[src/rtl/fft_peak_scan_ctrl.sv]
// Per-frame spectral peak scanner: walks the magnitude RAM once per frame,
// tracks the strongest bin and reports it with a threshold/holdoff-gated hit.
module fft_peak_scan_ctrl #(
    parameter int WIDTH          = 1024,
    parameter int ADDR_W         = 10,
    parameter int RD_LAT         = 2,
    parameter int FREQ_SCALE     = 3,
    parameter int HOLDOFF_FRAMES = 4
) (
    input  logic              clk,
    input  logic              reset,
    input  logic              frame_ready,
    input  logic [9:0]        threshold,
    output logic [ADDR_W-1:0] mag_addr,
    input  logic [9:0]        mag_data,
    output logic              busy,
    output logic              peak_valid,
    output logic [ADDR_W-1:0] peak_bin,
    output logic [12:0]       peak_freq,
    output logic [9:0]        peak_amp,
    output logic              hit,
    output logic              overrun
);

    localparam int                HO_W       = $clog2(HOLDOFF_FRAMES + 2);
    localparam logic [ADDR_W-1:0] LAST_ADDR  = ADDR_W'(WIDTH - 1);
    localparam logic [ADDR_W-1:0] ADDR_ONE   = ADDR_W'(1);
    localparam logic [2:0]        DRAIN_LAST = 3'(RD_LAT - 1);

    typedef enum logic [1:0] {IDLE, SCAN, DRAIN, REPORT} state_t;

    state_t            state_r, state_s;
    logic [2:0]        drain_cnt_r;
    logic              pending_r;
    logic [HO_W-1:0]   holdoff_r;
    logic [RD_LAT-1:0] vld_pipe_r;
    logic [ADDR_W-1:0] bin_pipe_r [RD_LAT];
    logic [9:0]        run_amp_r;
    logic [ADDR_W-1:0] run_bin_r;

    logic              scan_start_s, report_s, fr_busy_s, hit_s;
    logic              tail_vld_s;
    logic [ADDR_W-1:0] tail_bin_s;
    logic [9:0]        cand_amp_s;
    logic [ADDR_W-1:0] cand_bin_s;
    logic [12:0]       cand_freq_s;

    // Next-state selection for the scan sequencer.
    always_comb begin
        state_s = state_r;
        case (state_r)
            IDLE: begin
                if (frame_ready) state_s = SCAN;
                else             state_s = IDLE;
            end
            SCAN: begin
                if (mag_addr == LAST_ADDR) state_s = DRAIN;
                else                       state_s = SCAN;
            end
            DRAIN: begin
                if (drain_cnt_r == DRAIN_LAST) state_s = REPORT;
                else                           state_s = DRAIN;
            end
            REPORT: begin
                // A frame arriving on the report cycle restarts directly.
                if (pending_r || frame_ready) state_s = SCAN;
                else                          state_s = IDLE;
            end
            default: state_s = IDLE;
        endcase
    end

    assign scan_start_s = (state_s == SCAN) && (state_r != SCAN);
    assign report_s     = (state_s == REPORT);
    assign fr_busy_s    = frame_ready && (state_r != IDLE);
    assign tail_vld_s   = vld_pipe_r[RD_LAT-1];
    assign tail_bin_s   = bin_pipe_r[RD_LAT-1];

    // Merge the returning sample into the running max; bin 0 always seeds it.
    always_comb begin
        cand_amp_s = run_amp_r;
        cand_bin_s = run_bin_r;
        if (tail_vld_s && ((tail_bin_s == {ADDR_W{1'b0}}) || (mag_data > run_amp_r))) begin
            cand_amp_s = mag_data;
            cand_bin_s = tail_bin_s;
        end else begin
            cand_amp_s = run_amp_r;
            cand_bin_s = run_bin_r;
        end
    end

    assign cand_freq_s = 13'(FREQ_SCALE) * 13'(cand_bin_s);
    assign hit_s       = (cand_amp_s >= threshold) && (holdoff_r == {HO_W{1'b0}});

    // Sequencer state, address generation and frame bookkeeping.
    always_ff @(posedge clk) begin
        if (reset) begin
            state_r     <= IDLE;
            mag_addr    <= {ADDR_W{1'b0}};
            busy        <= 1'b0;
            drain_cnt_r <= 3'd0;
            pending_r   <= 1'b0;
            overrun     <= 1'b0;
        end else begin
            state_r <= state_s;
            busy    <= (state_s != IDLE);
            overrun <= fr_busy_s && pending_r;
            case (state_s)
                SCAN:    mag_addr <= (state_r == SCAN) ? (mag_addr + ADDR_ONE) : {ADDR_W{1'b0}};
                DRAIN:   mag_addr <= mag_addr;
                default: mag_addr <= {ADDR_W{1'b0}};
            endcase
            if (state_r == DRAIN) drain_cnt_r <= drain_cnt_r + 3'd1;
            else                  drain_cnt_r <= 3'd0;
            if (state_r == REPORT) pending_r <= 1'b0;
            else if (fr_busy_s)    pending_r <= 1'b1;
            else                   pending_r <= pending_r;
        end
    end

    // Valid/bin tag pipeline matching the RAM read latency.
    always_ff @(posedge clk) begin
        if (reset) begin
            for (int i = 0; i < RD_LAT; i++) begin
                vld_pipe_r[i] <= 1'b0;
                bin_pipe_r[i] <= {ADDR_W{1'b0}};
            end
        end else begin
            vld_pipe_r[0] <= (state_r == SCAN);
            bin_pipe_r[0] <= mag_addr;
            for (int i = 1; i < RD_LAT; i++) begin
                vld_pipe_r[i] <= vld_pipe_r[i-1];
                bin_pipe_r[i] <= bin_pipe_r[i-1];
            end
        end
    end

    // Running maximum, cleared at the start of every scan.
    always_ff @(posedge clk) begin
        if (reset || scan_start_s) begin
            run_amp_r <= 10'd0;
            run_bin_r <= {ADDR_W{1'b0}};
        end else if (tail_vld_s) begin
            run_amp_r <= cand_amp_s;
            run_bin_r <= cand_bin_s;
        end else begin
            run_amp_r <= run_amp_r;
            run_bin_r <= run_bin_r;
        end
    end

    // Report registers and hit holdoff, updated as the last sample lands.
    always_ff @(posedge clk) begin
        if (reset) begin
            peak_valid <= 1'b0;
            peak_bin   <= {ADDR_W{1'b0}};
            peak_freq  <= 13'd0;
            peak_amp   <= 10'd0;
            hit        <= 1'b0;
            holdoff_r  <= {HO_W{1'b0}};
        end else if (report_s) begin
            peak_valid <= 1'b1;
            peak_bin   <= cand_bin_s;
            peak_freq  <= cand_freq_s;
            peak_amp   <= cand_amp_s;
            hit        <= hit_s;
            if (hit_s)                              holdoff_r <= HO_W'(HOLDOFF_FRAMES);
            else if (holdoff_r != {HO_W{1'b0}})     holdoff_r <= holdoff_r - HO_W'(1);
            else                                    holdoff_r <= holdoff_r;
        end else begin
            peak_valid <= 1'b0;
            hit        <= 1'b0;
        end
    end

endmodule

[config.mk]
export PLATFORM = asap7
export DESIGN_NAME = fft_peak_scan_ctrl
export DESIGN_NICKNAME = d
export VERILOG_FILES = /design/src/rtl/fft_peak_scan_ctrl.sv
export SDC_FILE = /design/constraint.sdc
export NUM_CORES = 1
export LEC_CHECK = 0
export ABC_AREA = 1
export BUFFER_PORTS_ARGS = -buffer_cell BUFx2_ASAP7_75t_R
export CORE_ASPECT_RATIO = 0.7
export CORE_MARGIN = 3
export CORE_UTILIZATION = 40
export CORNER = BC
export DETAILED_ROUTE_END_ITERATION = 8
export SETUP_SLACK_MARGIN = 2.0
export SYNTH_ARGS = -nofsm -noshare
export SYNTH_HDL_FRONTEND = slang
export SYNTH_SLANG_ARGS = --single-unit
export TNS_END_PERCENT = 1
[constraint.sdc]
# times in ps, capacitances in fF
create_clock -name clk -period 770 [get_ports clk]
set_input_delay 154 -clock clk [delete_from_list [all_inputs] [get_ports clk]]
set_output_delay 154 -clock clk [all_outputs]
set_load 5 [all_outputs]
==> key figures, run 1 <==
Power and ir drop
  • Combinational fraction of design power: 0.117
  • Clock power frac: 0.365
  • Sequential power share: 0.518
  • Sw Share: 0.274
  • Maximum vdd drop: between 1 and 1.5 mV
  • Sw power: 101 uW
  • Pwr dens: 4260 nW/um2
  • P_int: 267 uW
  • Leakage Power: 0.0550 uW

Yosys
  • Xor and xnor fraction of the mapped netlist area: 0.0663
  • Post-synth cell types: 36
  • Yosys warning total: 1
  • Synthesized area per cell: 0.124 um2
  • Cells after Synth: 638
  • Main combinational cell family by area after synthesis: simple AND/OR/NAND/NOR gates
  • Largest cells by area after synthesis: DFFHQNx1 (35%), NOR2x1 (9.4%), AOI21x1 (6.5%)
  • Compound-cell area share of the yosys netlist: 0.215
  • Post-synthesis sequential area ratio: 0.354
  • Post-synth top cells: INVx1 (107), DFFHQNx1 (96), NOR2x1 (85), NAND2x1 (49), AOI21x1 (44)
  • Adder-cell share of the synthesized area: 0.00423
  • Net count after synthesis: between 600 and 700
  • Most common cell in the synthesized netlist: INVx1
  • Synthesized cell area: 79.2 um2
  • Ys flop type: DFFHQNx1
  • Largest area contributor in the netlist: DFFHQNx1
  • Top cell type's share of synthesized area: 0.354
  • Yosys reg bits: 96
  • Post-synth ARST share: 0
  • Post-synthesis simple-gate area fraction: 0.259

Clock tree
  • CTS clk-pin slew, worst paths: 23 ps
  • Root buffer cell: BUFx4
  • CTS-repair resized insts: 0
  • Count of hold-fix buffers inserted at cts: 0
  • CTS tree: built
  • CTS Sinks: 96
  • Num CTS Buffers: 9
  • Htree depth: 3
  • Postcts setup bufs: 0
  • Clock Path Buffers: 2
  • Clock Latency Late Sink: 51 ps

Critical path
  • Worst path cell trace: BUFx2 -> XOR2x2 -> NAND2x2 -> NOR2x2 -> NAND3x1 -> AOI21x1 -> OAI21x1 -> NAND2x1 -> NAND2x2 -> XNOR2x1 -> NOR2x1 -> AOI21x1 -> INVx1 -> FAx1 -> INVx1 -> NAND2x1 -> AOI21x1 -> NAND2x1 -> AO31x2 -> NOR2x2 -> NOR2x2
  • Worst setup SP type: input pin
  • Max stage delay on crit path: 75 ps
  • WP data arrival: 555 ps
  • Register-to-Register Path Depth: 20
  • Critical path type: in -> reg
  • Crit path max fanout: 24
  • CP top delay family: simple AND/OR/NAND/NOR gates
  • CP required: 810 ps
  • CP Capture Type: register
  • Crit path max-delay cell type: OAI21x1
  • Crit path buffers/inverters: 3
  • Stages on the worst setup path: 21

Die
  • Die X: 22.8 um
  • Die area: 405 um2
  • Top Ports: 70
  • Cell row count: 42
  • Chip Height: between 15 and 20 um
  • Total core area: 190 um2
  • Initial core utilization: 0.417

GRT
  • Largest net degree at the start of global routing: 43
  • Congestion Overflow GR: 0
  • Vias in the first global route: 4734
  • All-layer global routing usage: 0.0439
  • First-pass GRT wire length: 2340 um

Min path
  • Worst hold stages: 1
  • Worst min-delay path class: reg -> reg

Timing
  • Pins Over Slew Limit: 0
  • Worst Skew: 4.14 ps
  • Tmin final: around 510 ps
  • Final Cycle Share: 0.669
  • Slew HR: 0.296
  • Fmax: 1940 MHz
  • Worst slew pin tran: 225 ps
  • Unrepaired setup endpoints after global routing: no
  • Final hold vios: 0
  • Final setup viols: 0
  • Setup TNS: 0 ps

Route
  • Final WL: 1470 um
  • DRC Markers: 0
  • First-iteration detailed-routing DRC count: between 40 and 50
  • DRT Pass-1 Iters: 4
  • Vias: 4850
  • Vias/cell: 6.24
  • DRT antenna net count: 0
  • WL per Instance: 1.89 um

Final layout
  • Area taken by multi-input logic gates: 43.1 um2
  • Fill cell count: 970
  • Share of cells above drive strength 1: 0.283
  • Fin area: ~86 um2
  • Total Nets Final: 712
  • Synth-to-Final Area Change: 8.73%
  • ANT cells: 0
  • Reg area: between 20 and 30 um2

Place
  • Placed cell area: around 83 um2
  • Count of input and output buffers: 68
  • Detailed Place HPWL: 1180 um
  • Routability cong.: between 0.5 and 0.6

Flow run
  • Max Cap Viol: 0

Status
  • Status: complete, no violations
## stage by stage
step                      setup WS [ps]  hold slack (ps)   util  total power [uW]  cells
after floorplan                     281             32.8      -               236    638
after global placement              207             33.3  0.440               241    761
after detailed placement            200             33.1  0.440               241    761
after CTS                           256             32.9  0.454               370    777
after global routing                237             33.5  0.454               378    777
final                               255             31.9  0.454               367    777
## layout make-up
type	instances	share of cell area
clock buffers	12	0.0198
multi-input cells	401	0.501
flip-flops and latches	96	0.325
clock inverters	4	0.0105
tie cells	1	0.000508
well taps	84	0.0285
repair buffers	69	0.0586
inverters	110	0.0564
## state kept, by name, summed over array words and instances, names as in the netlist, 3 cells and up
signal	cells
bin_pipe_r	20
drain_cnt_r	3
holdoff_r	3
mag_addr	10
peak_amp	10
peak_bin	10
peak_freq	11
run_amp_r	10
run_bin_r	10
## path summary, 6_finish.rpt
check	to	startpoint	slack [ps]
worst max-delay path	peak_freq[10]	mag_data[5]	255
worst min-delay path	bin_pipe_r[0][14]	bin_pipe_r[0][4]	32
worst max register to register	peak_freq[10]	run_amp_r[3]	311
worst min register to register	bin_pipe_r[0][14]	bin_pipe_r[0][4]	32
## cell usage in the layout (no fill, tap or decap), types with 7 or more instances in the layout
master	instances
XNOR2x2	8
BUFx2	68
DFFHQNx1	96
AOI21x1	44
AND3x1	17
NOR2x1	85
NAND2x2	13
OA21x2	27
INVx1	107
AND2x2	14
BUFx4	9
XOR2x2	16
NOR2x2	12
OR2x2	7
OA211x2	9
NAND2x1	49
OAI21x1	35
AO21x1	36
## layer usage
layer / up-vias / track usage / wire length, um
M4: 55 / 0.0209 / 109
M5: 0 / 0.0165 / 79
M3: 137 / 0.0747 / 608
M2: 2586 / 0.103 / 672
M1: 2072 / - / -
M7: - / 0 / 0
M6: 0 / 0 / 0
## power groups by stage
stage               Sequential (uW)  Clock [uW]  Combinational [uW]
floorplan                       198           0                38.8
global placement                198           0                42.7
detailed placement              198           0                43.2
CTS                             190         137                43.3
global route                    191         142                45.1
finish                          190         134                42.9
## cell families (layout without fill, tap and decap cells)
group / count (synthesis) / in the layout
AND/OR/NAND/NOR: 210 / 210
flip-flops: 96 / 96
other: 1 / 1
adder cells (fa/ha/maj): 2 / 2
buffers and inverters: 140 / 195
XOR/XNOR: 32 / 32
AO/OA/AOI/OAI: 157 / 157
## worst reg2reg max path, stage delays in order, from the launching register on
cell	delay (ps)
DFFHQNx1	62
XOR2x2	32
NAND2x1	13
NOR2x2	12
NAND3x1	14
AOI21x1	11
OAI21x1	75
NAND2x1	31
NAND2x2	26
XNOR2x1	24
NOR2x1	13
AOI21x1	13
INVx1	10
FAx1	16
INVx1	14
NAND2x1	13
AOI21x1	12
NAND2x1	15
AO31x2	23
NOR2x2	10
NOR2x2	10
(Power assumes the default switching activity.)
==> run 2, diff against run 1 <==
Clock period 770 ps to 440 ps, I/O delays scaled along.
==> key figures, run 2 (same netlist as run 1, synthesis figures left out) <==
Final layout
  • Share of cells above drive strength 1: 0.293 (was 0.283)
  • Reg area: 28.0 um2 (unchanged)
  • Fin area: 86.2 um2 (was 86.1 um2)
  • Fill cell count: 962 (was 970)
  • Most common cell after layout, fill and taps aside: INVx1 (unchanged)
  • Max reg flops: 20 (unchanged)
  • Largest regs: bin_pipe_r (20), peak_freq (11) (unchanged)
  • Reg with most FFs: bin_pipe_r (unchanged)
  • ANT cells: 0 (unchanged)
  • Most frequent cells in the layout: INVx1 (107), DFFHQNx1 (96), NOR2x1 (85) (unchanged)
  • Synth-to-Final Area Change: 8.80% (was 8.73%)
  • Area taken by multi-input logic gates: 43.1 um2 (unchanged)
  • Total Nets Final: 723 (was 712)

Timing
  • Fmax: 2620 MHz
  • Final hold vios: 0 (unchanged)
  • Unrepaired setup endpoints after global routing: no (unchanged)
  • Final Cycle Share: 0.867
  • Tmin final: 382 ps
  • Hold WS: 31.9 ps (about the same)
  • Setup TNS: 0 ps (unchanged)
  • Worst Skew: 5.09 ps (was 4.14 ps)
  • Worst slew pin tran: 166 ps (was 225 ps)
  • Slew HR: 0.480 (was 0.296)
  • Pins Over Slew Limit: 0 (unchanged)
  • Final setup viols: 0 (unchanged)

Place
  • Detailed Place HPWL: 1190 um (was 1180 um)
  • Placed cell area: 84.4 um2 (was 83.5 um2)
  • Routability cong.: 0.533 (was 0.525)
  • Count of input and output buffers: 68 (unchanged)

GRT
  • M4 Resource Use GR: 0.0219 (was 0.0209)
  • GRT busiest layer: M2 (unchanged)
  • Grt M2 use: 0.108 (was 0.103)
  • Largest net degree at the start of global routing: 42 (was 43)
  • M3 global-route usage: 0.0758 (was 0.0747)
  • First-pass GRT wire length: 2400 um (was 2340 um)
  • All-layer global routing usage: 0.0451 (was 0.0439)
  • Congestion Overflow GR: 0 (unchanged)
  • Vias in the first global route: 4740 (was 4734)

Power and ir drop
  • Maximum vdd drop: 2.37 mV (was 1.27 mV)
  • Leakage Power: 0.0555 uW (was 0.0550 uW)
  • Pwr dens: 6850 nW/um2 (was 4260 nW/um2)

Clock tree
  • Num CTS Buffers: 9 (unchanged)
  • Postcts setup bufs: 0 (unchanged)
  • CTS clk-pin slew, worst paths: 22 ps (was 23 ps)
  • Root buffer cell: BUFx4 (unchanged)
  • CTS Sinks: 96 (unchanged)
  • Htree depth: 3 (unchanged)
  • Clock Latency Late Sink: 51 ps (about the same)
  • CTS tree: built (unchanged)
  • Clock Path Buffers: 2 (unchanged)
  • CTS-repair resized insts: 0 (unchanged)
  • Count of hold-fix buffers inserted at cts: 0 (unchanged)

Critical path
  • Crit path max-delay cell type: DFFHQNx1 (was OAI21x1)
  • WP data arrival: 423 ps (was 555 ps)
  • CP Capture Type: register (unchanged)
  • Crit path max fanout: 23 (was 24)
  • CP top delay family: simple AND/OR/NAND/NOR gates (unchanged)
  • Worst setup SP type: register (was input pin)
  • Critical path type: reg -> reg (was in -> reg)
  • Max stage delay on crit path: 61 ps (was 75 ps)
  • CP required: 482 ps (was 810 ps)
  • Worst path cell trace: XOR2x2 -> NAND2x1 -> NOR2x2 -> NAND3x1 -> OAI21x1 -> AOI21x1 -> BUFx3 -> NOR2x1 -> NOR2x1 -> XOR2x2 -> NAND2x1 -> INVx2 -> NAND2x2 -> INVx2 -> AOI21x1 -> NAND2x2 -> AOI21x1 -> NOR2x2 -> NOR2x2 (was BUFx2 -> XOR2x2 -> NAND2x2 -> NOR2x2 -> NAND3x1 -> AOI21x1 -> OAI21x1 -> NAND2x1 -> NAND2x2 -> XNOR2x1 -> NOR2x1 -> AOI21x1 -> INVx1 -> FAx1 -> INVx1 -> NAND2x1 -> AOI21x1 -> NAND2x1 -> AO31x2 -> NOR2x2 -> NOR2x2)
  • Crit path buffers/inverters: 3 (unchanged)

Status
  • Status: complete, no violations (unchanged)

Route
  • First-iteration detailed-routing DRC count: 81 (was 44)
  • Final WL: 1480 um (was 1470 um)
  • DRT Pass-1 Iters: 4 (unchanged)
  • DRC Markers: 0 (unchanged)
  • Vias: 4915 (was 4850)
  • DRT antenna net count: 0 (unchanged)
  • Vias/cell: 6.25 (was 6.24)
  • WL per Instance: 1.89 um (about the same)

Flow run
  • Max Cap Viol: 0 (unchanged)

Die
  • Total core area: 190 um2 (unchanged)
  • Initial core utilization: 0.417 (unchanged)
  • Cell row count: 42 (unchanged)
  • Chip Height: 17.8 um (unchanged)
  • Top Ports: 70 (unchanged)
  • Die X: 22.8 um (unchanged)
  • Die area: 405 um2 (unchanged)

Min path
  • Worst min-delay path class: reg -> reg (unchanged)
-- run 2: worst register-to-register path: cells and delay by family, from the launching register on --
family	cells	stage delay, ps
compound gates	4	64
xor+xnor	2	54
buf+inv	3	62
flops	1	61
simple gates	10	132
-- run 2: through the flow --
stage / cells / util / setup slack (ps) / total power (uW)
CTS: 787 / 0.454 / 57.2 / 596
finish: 787 / 0.454 / 58.4 / 590
global route: 787 / 0.454 / 42.2 / 608
global placement: 772 / 0.445 / 13.0 / 422
floorplan: 638 / - / 17.3 / 413
detailed placement: 772 / 0.445 / 9.24 / 423
-- run 2: layout make-up --
type                            count  share of cell area
Sequential cell                    96               0.325
Multi-Input combinational cell    401               0.500
Inverter                          110              0.0564
Tap cell                           84              0.0284
Clock buffer                       10              0.0115
Clock inverter                      5             0.00829
Timing Repair Buffer               80              0.0697
Tie cell                            1            0.000508
-- run 2: layer usage --
metal	part of all wire	wire length (um)
M6	0	0
M3	0.42	621
M4	0.076	113
M7	0	0
M2	0.46	676
M5	0.049	73
-- run 2: worst paths after layout --
| check | start | end | slack [ps] | cells after the start |
|---|---|---|---|---|
| setup / recovery | run_amp_r[3] | holdoff_r[1] | 58 | 19 |
| hold reg to reg | bin_pipe_r[0][3] | bin_pipe_r[0][13] | 32 | 1 |
| hold / removal | bin_pipe_r[0][3] | bin_pipe_r[0][13] | 32 | 1 |
| setup reg to reg | run_amp_r[3] | holdoff_r[1] | 58 | 19 |
-- run 2: report_power, final --
group	leakage, uW	switching (uW)	internal, uW
sequential	0.0158	3.02	330
combinational	0.0386	48.3	27.5
clock	0.00113	120	61.6
total	0.0555	171	419
==> run 3, diff against run 2 <==
Settings changed: CORE_MARGIN 3 to 2, PLACE_DENSITY_LB_ADDON from default to 0.08, SLEW_MARGIN from default to 15.
==> key figures, run 3 (same netlist as run 1, synthesis figures left out) <==
Critical path
  • CP top delay family: simple AND/OR/NAND/NOR gates (unchanged)
  • Critical path type: reg -> reg (unchanged)
  • CP required: 483 ps (was 482 ps)
  • Worst path cell trace: XOR2x2 -> NAND2x1 -> NOR2x2 -> NAND3x1 -> OAI21x1 -> AOI21x1 -> NAND2x1 -> NAND2x2 -> XNOR2x1 -> NOR2x1 -> AOI21x1 -> INVx1 -> FAx1 -> INVx1 -> NAND2x1 -> AOI21x1 -> NAND2x1 -> AO31x2 -> NOR2x2 -> NOR2x2 (was XOR2x2 -> NAND2x1 -> NOR2x2 -> NAND3x1 -> OAI21x1 -> AOI21x1 -> BUFx3 -> NOR2x1 -> NOR2x1 -> XOR2x2 -> NAND2x1 -> INVx2 -> NAND2x2 -> INVx2 -> AOI21x1 -> NAND2x2 -> AOI21x1 -> NOR2x2 -> NOR2x2)
  • WP data arrival: 431 ps (was 423 ps)
  • Crit path buffers/inverters: 2 (was 3)
  • Worst setup SP type: register (unchanged)
  • CP Capture Type: register (unchanged)
  • Max stage delay on crit path: 62 ps (was 61 ps)
  • Crit path max fanout: 7 (was 23)
  • Crit path max-delay cell type: DFFHQNx1 (unchanged)
  • Most used cell, CP: NAND2x1

Final layout
  • Share of cells above drive strength 1: 0.296 (was 0.293)
  • Synth-to-Final Area Change: 10.2% (was 8.80%)
  • Fill cell count: 1034 (was 962)
  • Most common cell after layout, fill and taps aside: INVx1 (unchanged)
  • Reg area: 28.0 um2 (unchanged)
  • Reg with most FFs: bin_pipe_r (unchanged)
  • Largest regs: bin_pipe_r (20), peak_freq (11) (unchanged)
  • ANT cells: 0 (unchanged)
  • Fin cells: 792 (was 787)
  • Most frequent cells in the layout: INVx1 (107), DFFHQNx1 (96), NOR2x1 (85) (unchanged)
  • Total Nets Final: 725 (was 723)
  • Area taken by multi-input logic gates: 43.1 um2 (unchanged)
  • Max reg flops: 20 (unchanged)

Timing
  • Worst Skew: 3.74 ps (was 5.09 ps)
  • Tmin final: 388 ps (was 382 ps)
  • Final hold vios: 0 (unchanged)
  • Slew HR: 0.485 (was 0.480)
  • Unrepaired setup endpoints after global routing: no (unchanged)
  • Worst slew pin tran: 165 ps (was 166 ps)
  • Setup TNS: 0 ps (unchanged)
  • Final Cycle Share: 0.883 (was 0.867)
  • Final setup viols: 0 (unchanged)
  • Final worst slack: 51.7 ps (was 58.4 ps)
  • Fmax: 2580 MHz (was 2620 MHz)
  • Pins Over Slew Limit: 0 (unchanged)

Place
  • Placed cells: 776 (was 772)
  • Count of input and output buffers: 68 (unchanged)
  • Post-Place Setup Slack: 2.29 ps (was 9.24 ps)
  • Routability cong.: 0.539 (was 0.533)
  • Detailed Place HPWL: 1110 um (was 1190 um)

GRT
  • First-pass GRT wire length: 2290 um (was 2400 um)
  • All-layer global routing usage: 0.0536 (was 0.0451)
  • Vias in the first global route: 4687 (was 4740)
  • Grt M2 use: 0.132 (was 0.108)
  • Largest net degree at the start of global routing: 42 (unchanged)
  • GRT busiest layer: M2 (unchanged)
  • Congestion Overflow GR: 0 (unchanged)
  • M4 Resource Use GR: 0.0254 (was 0.0219)
  • M3 global-route usage: 0.0926 (was 0.0758)

Clock tree
  • Postcts setup bufs: 0 (unchanged)
  • CTS tree: built (unchanged)
  • Count of hold-fix buffers inserted at cts: 0 (unchanged)
  • CTS Sinks: 96 (unchanged)
  • Num CTS Buffers: 9 (unchanged)
  • Root buffer cell: BUFx4 (unchanged)
  • Clock Latency Late Sink: 50 ps (was 51 ps)
  • CTS-repair resized insts: 0 (unchanged)
  • Htree depth: 3 (unchanged)
  • CTS clk-pin slew, worst paths: 22 ps (about the same)
  • Clock Path Buffers: 2 (unchanged)

Route
  • DRT antenna net count: 0 (unchanged)
  • Final WL: 1400 um (was 1480 um)
  • Vias/cell: 6.15 (was 6.25)
  • WL per Instance: 1.77 um (was 1.89 um)
  • First-iteration detailed-routing DRC count: 86 (was 81)
  • DRC Markers: 0 (unchanged)
  • Vias: 4873 (was 4915)
  • DRT Pass-1 Iters: 2 (was 4)

Die
  • Die X: 20.8 um (was 22.8 um)
  • Total core area: 194 um2 (was 190 um2)
  • Die area: 328 um2 (was 405 um2)
  • Top Ports: 70 (unchanged)
  • Chip Height: 15.8 um (was 17.8 um)
  • Cell row count: 43 (was 42)
  • Initial core utilization: 0.407 (was 0.417)

Power and ir drop
  • Combinational fraction of design power: 0.118 (was 0.128)
  • Sequential power share: 0.516 (was 0.564)
  • Maximum vdd drop: 2.52 mV (was 2.37 mV)
  • Sw Share: 0.277 (was 0.290)
  • Pwr dens: 7400 nW/um2 (was 6850 nW/um2)
  • Clock power frac: 0.366 (was 0.308)
  • P_int: 467 uW (was 419 uW)
  • Sw power: 179 uW (was 171 uW)
  • Leakage Power: 0.0563 uW (was 0.0555 uW)

Min path
  • Worst min-delay path class: reg -> reg (unchanged)

Status
  • Status: complete, no violations (unchanged)

Flow run
  • Max Cap Viol: 0 (unchanged)
[run 3: worst paths after layout]
path | startpoint | to | slack, ps | depth (start not counted)
worst min-delay path | bin_pipe_r[0][5] | bin_pipe_r[0][15] | 31 | 1
worst max-delay path | run_amp_r[3] | peak_freq[10] | 52 | 20
worst max register to register | run_amp_r[3] | peak_freq[10] | 52 | 20
worst min register to register | bin_pipe_r[0][5] | bin_pipe_r[0][15] | 31 | 1
[run 3: power groups by stage]
| stage | Clock, uW | Sequential [uW] | Combinational [uW] |
|---|---|---|---|
| after detailed placement | 0 | 347 | 77.0 |
| after global placement | 0 | 347 | 76.6 |
| after global routing | 250 | 333 | 80.3 |
| after CTS | 241 | 333 | 77.2 |
| final | 236 | 333 | 76.4 |
| after floorplan | 0 | 346 | 67.8 |
[run 3: metal layers]
layer	up-vias	routed length [um]
M1	2098	-
M2	2565	665
M3	173	582
M4	37	113
M5	0	37
M6	0	0
M7	-	0
[run 3: worst reg2reg max path, stage by stage (launching register included)]
cell and delay (ps):
DFFHQNx1 62, XOR2x2 33, NAND2x1 14, NOR2x2 11, NAND3x1 16, OAI21x1 14
AOI21x1 28, NAND2x1 19, NAND2x2 18, XNOR2x1 22, NOR2x1 13, AOI21x1 13
INVx1 10, FAx1 16, INVx1 13, NAND2x1 13, AOI21x1 11, NAND2x1 15
AO31x2 23, NOR2x2 10, NOR2x2 8
[run 3: per-stage QoR]
stage               hold WS [ps]  power, uW  utilization  cell area, um2
floorplan                   32.8        413            -            79.2
global placement            33.4        423        0.436            84.7
detailed placement          33.2        424        0.436            84.7
CTS                         31.7        651        0.449            87.3
global route                33.2        664        0.449            87.3
finish                      30.9        646        0.449            87.3
[run 3: cell type report]
class | instances | area share
Tap cell | 86 | 0.0287
Tie cell | 1 | 0.000501
Timing Repair Buffer | 82 | 0.0708
Clock inverter | 4 | 0.0102
Inverter | 110 | 0.0556
Clock buffer | 12 | 0.0195
Multi-Input combinational cell | 401 | 0.494
Sequential cell | 96 | 0.321
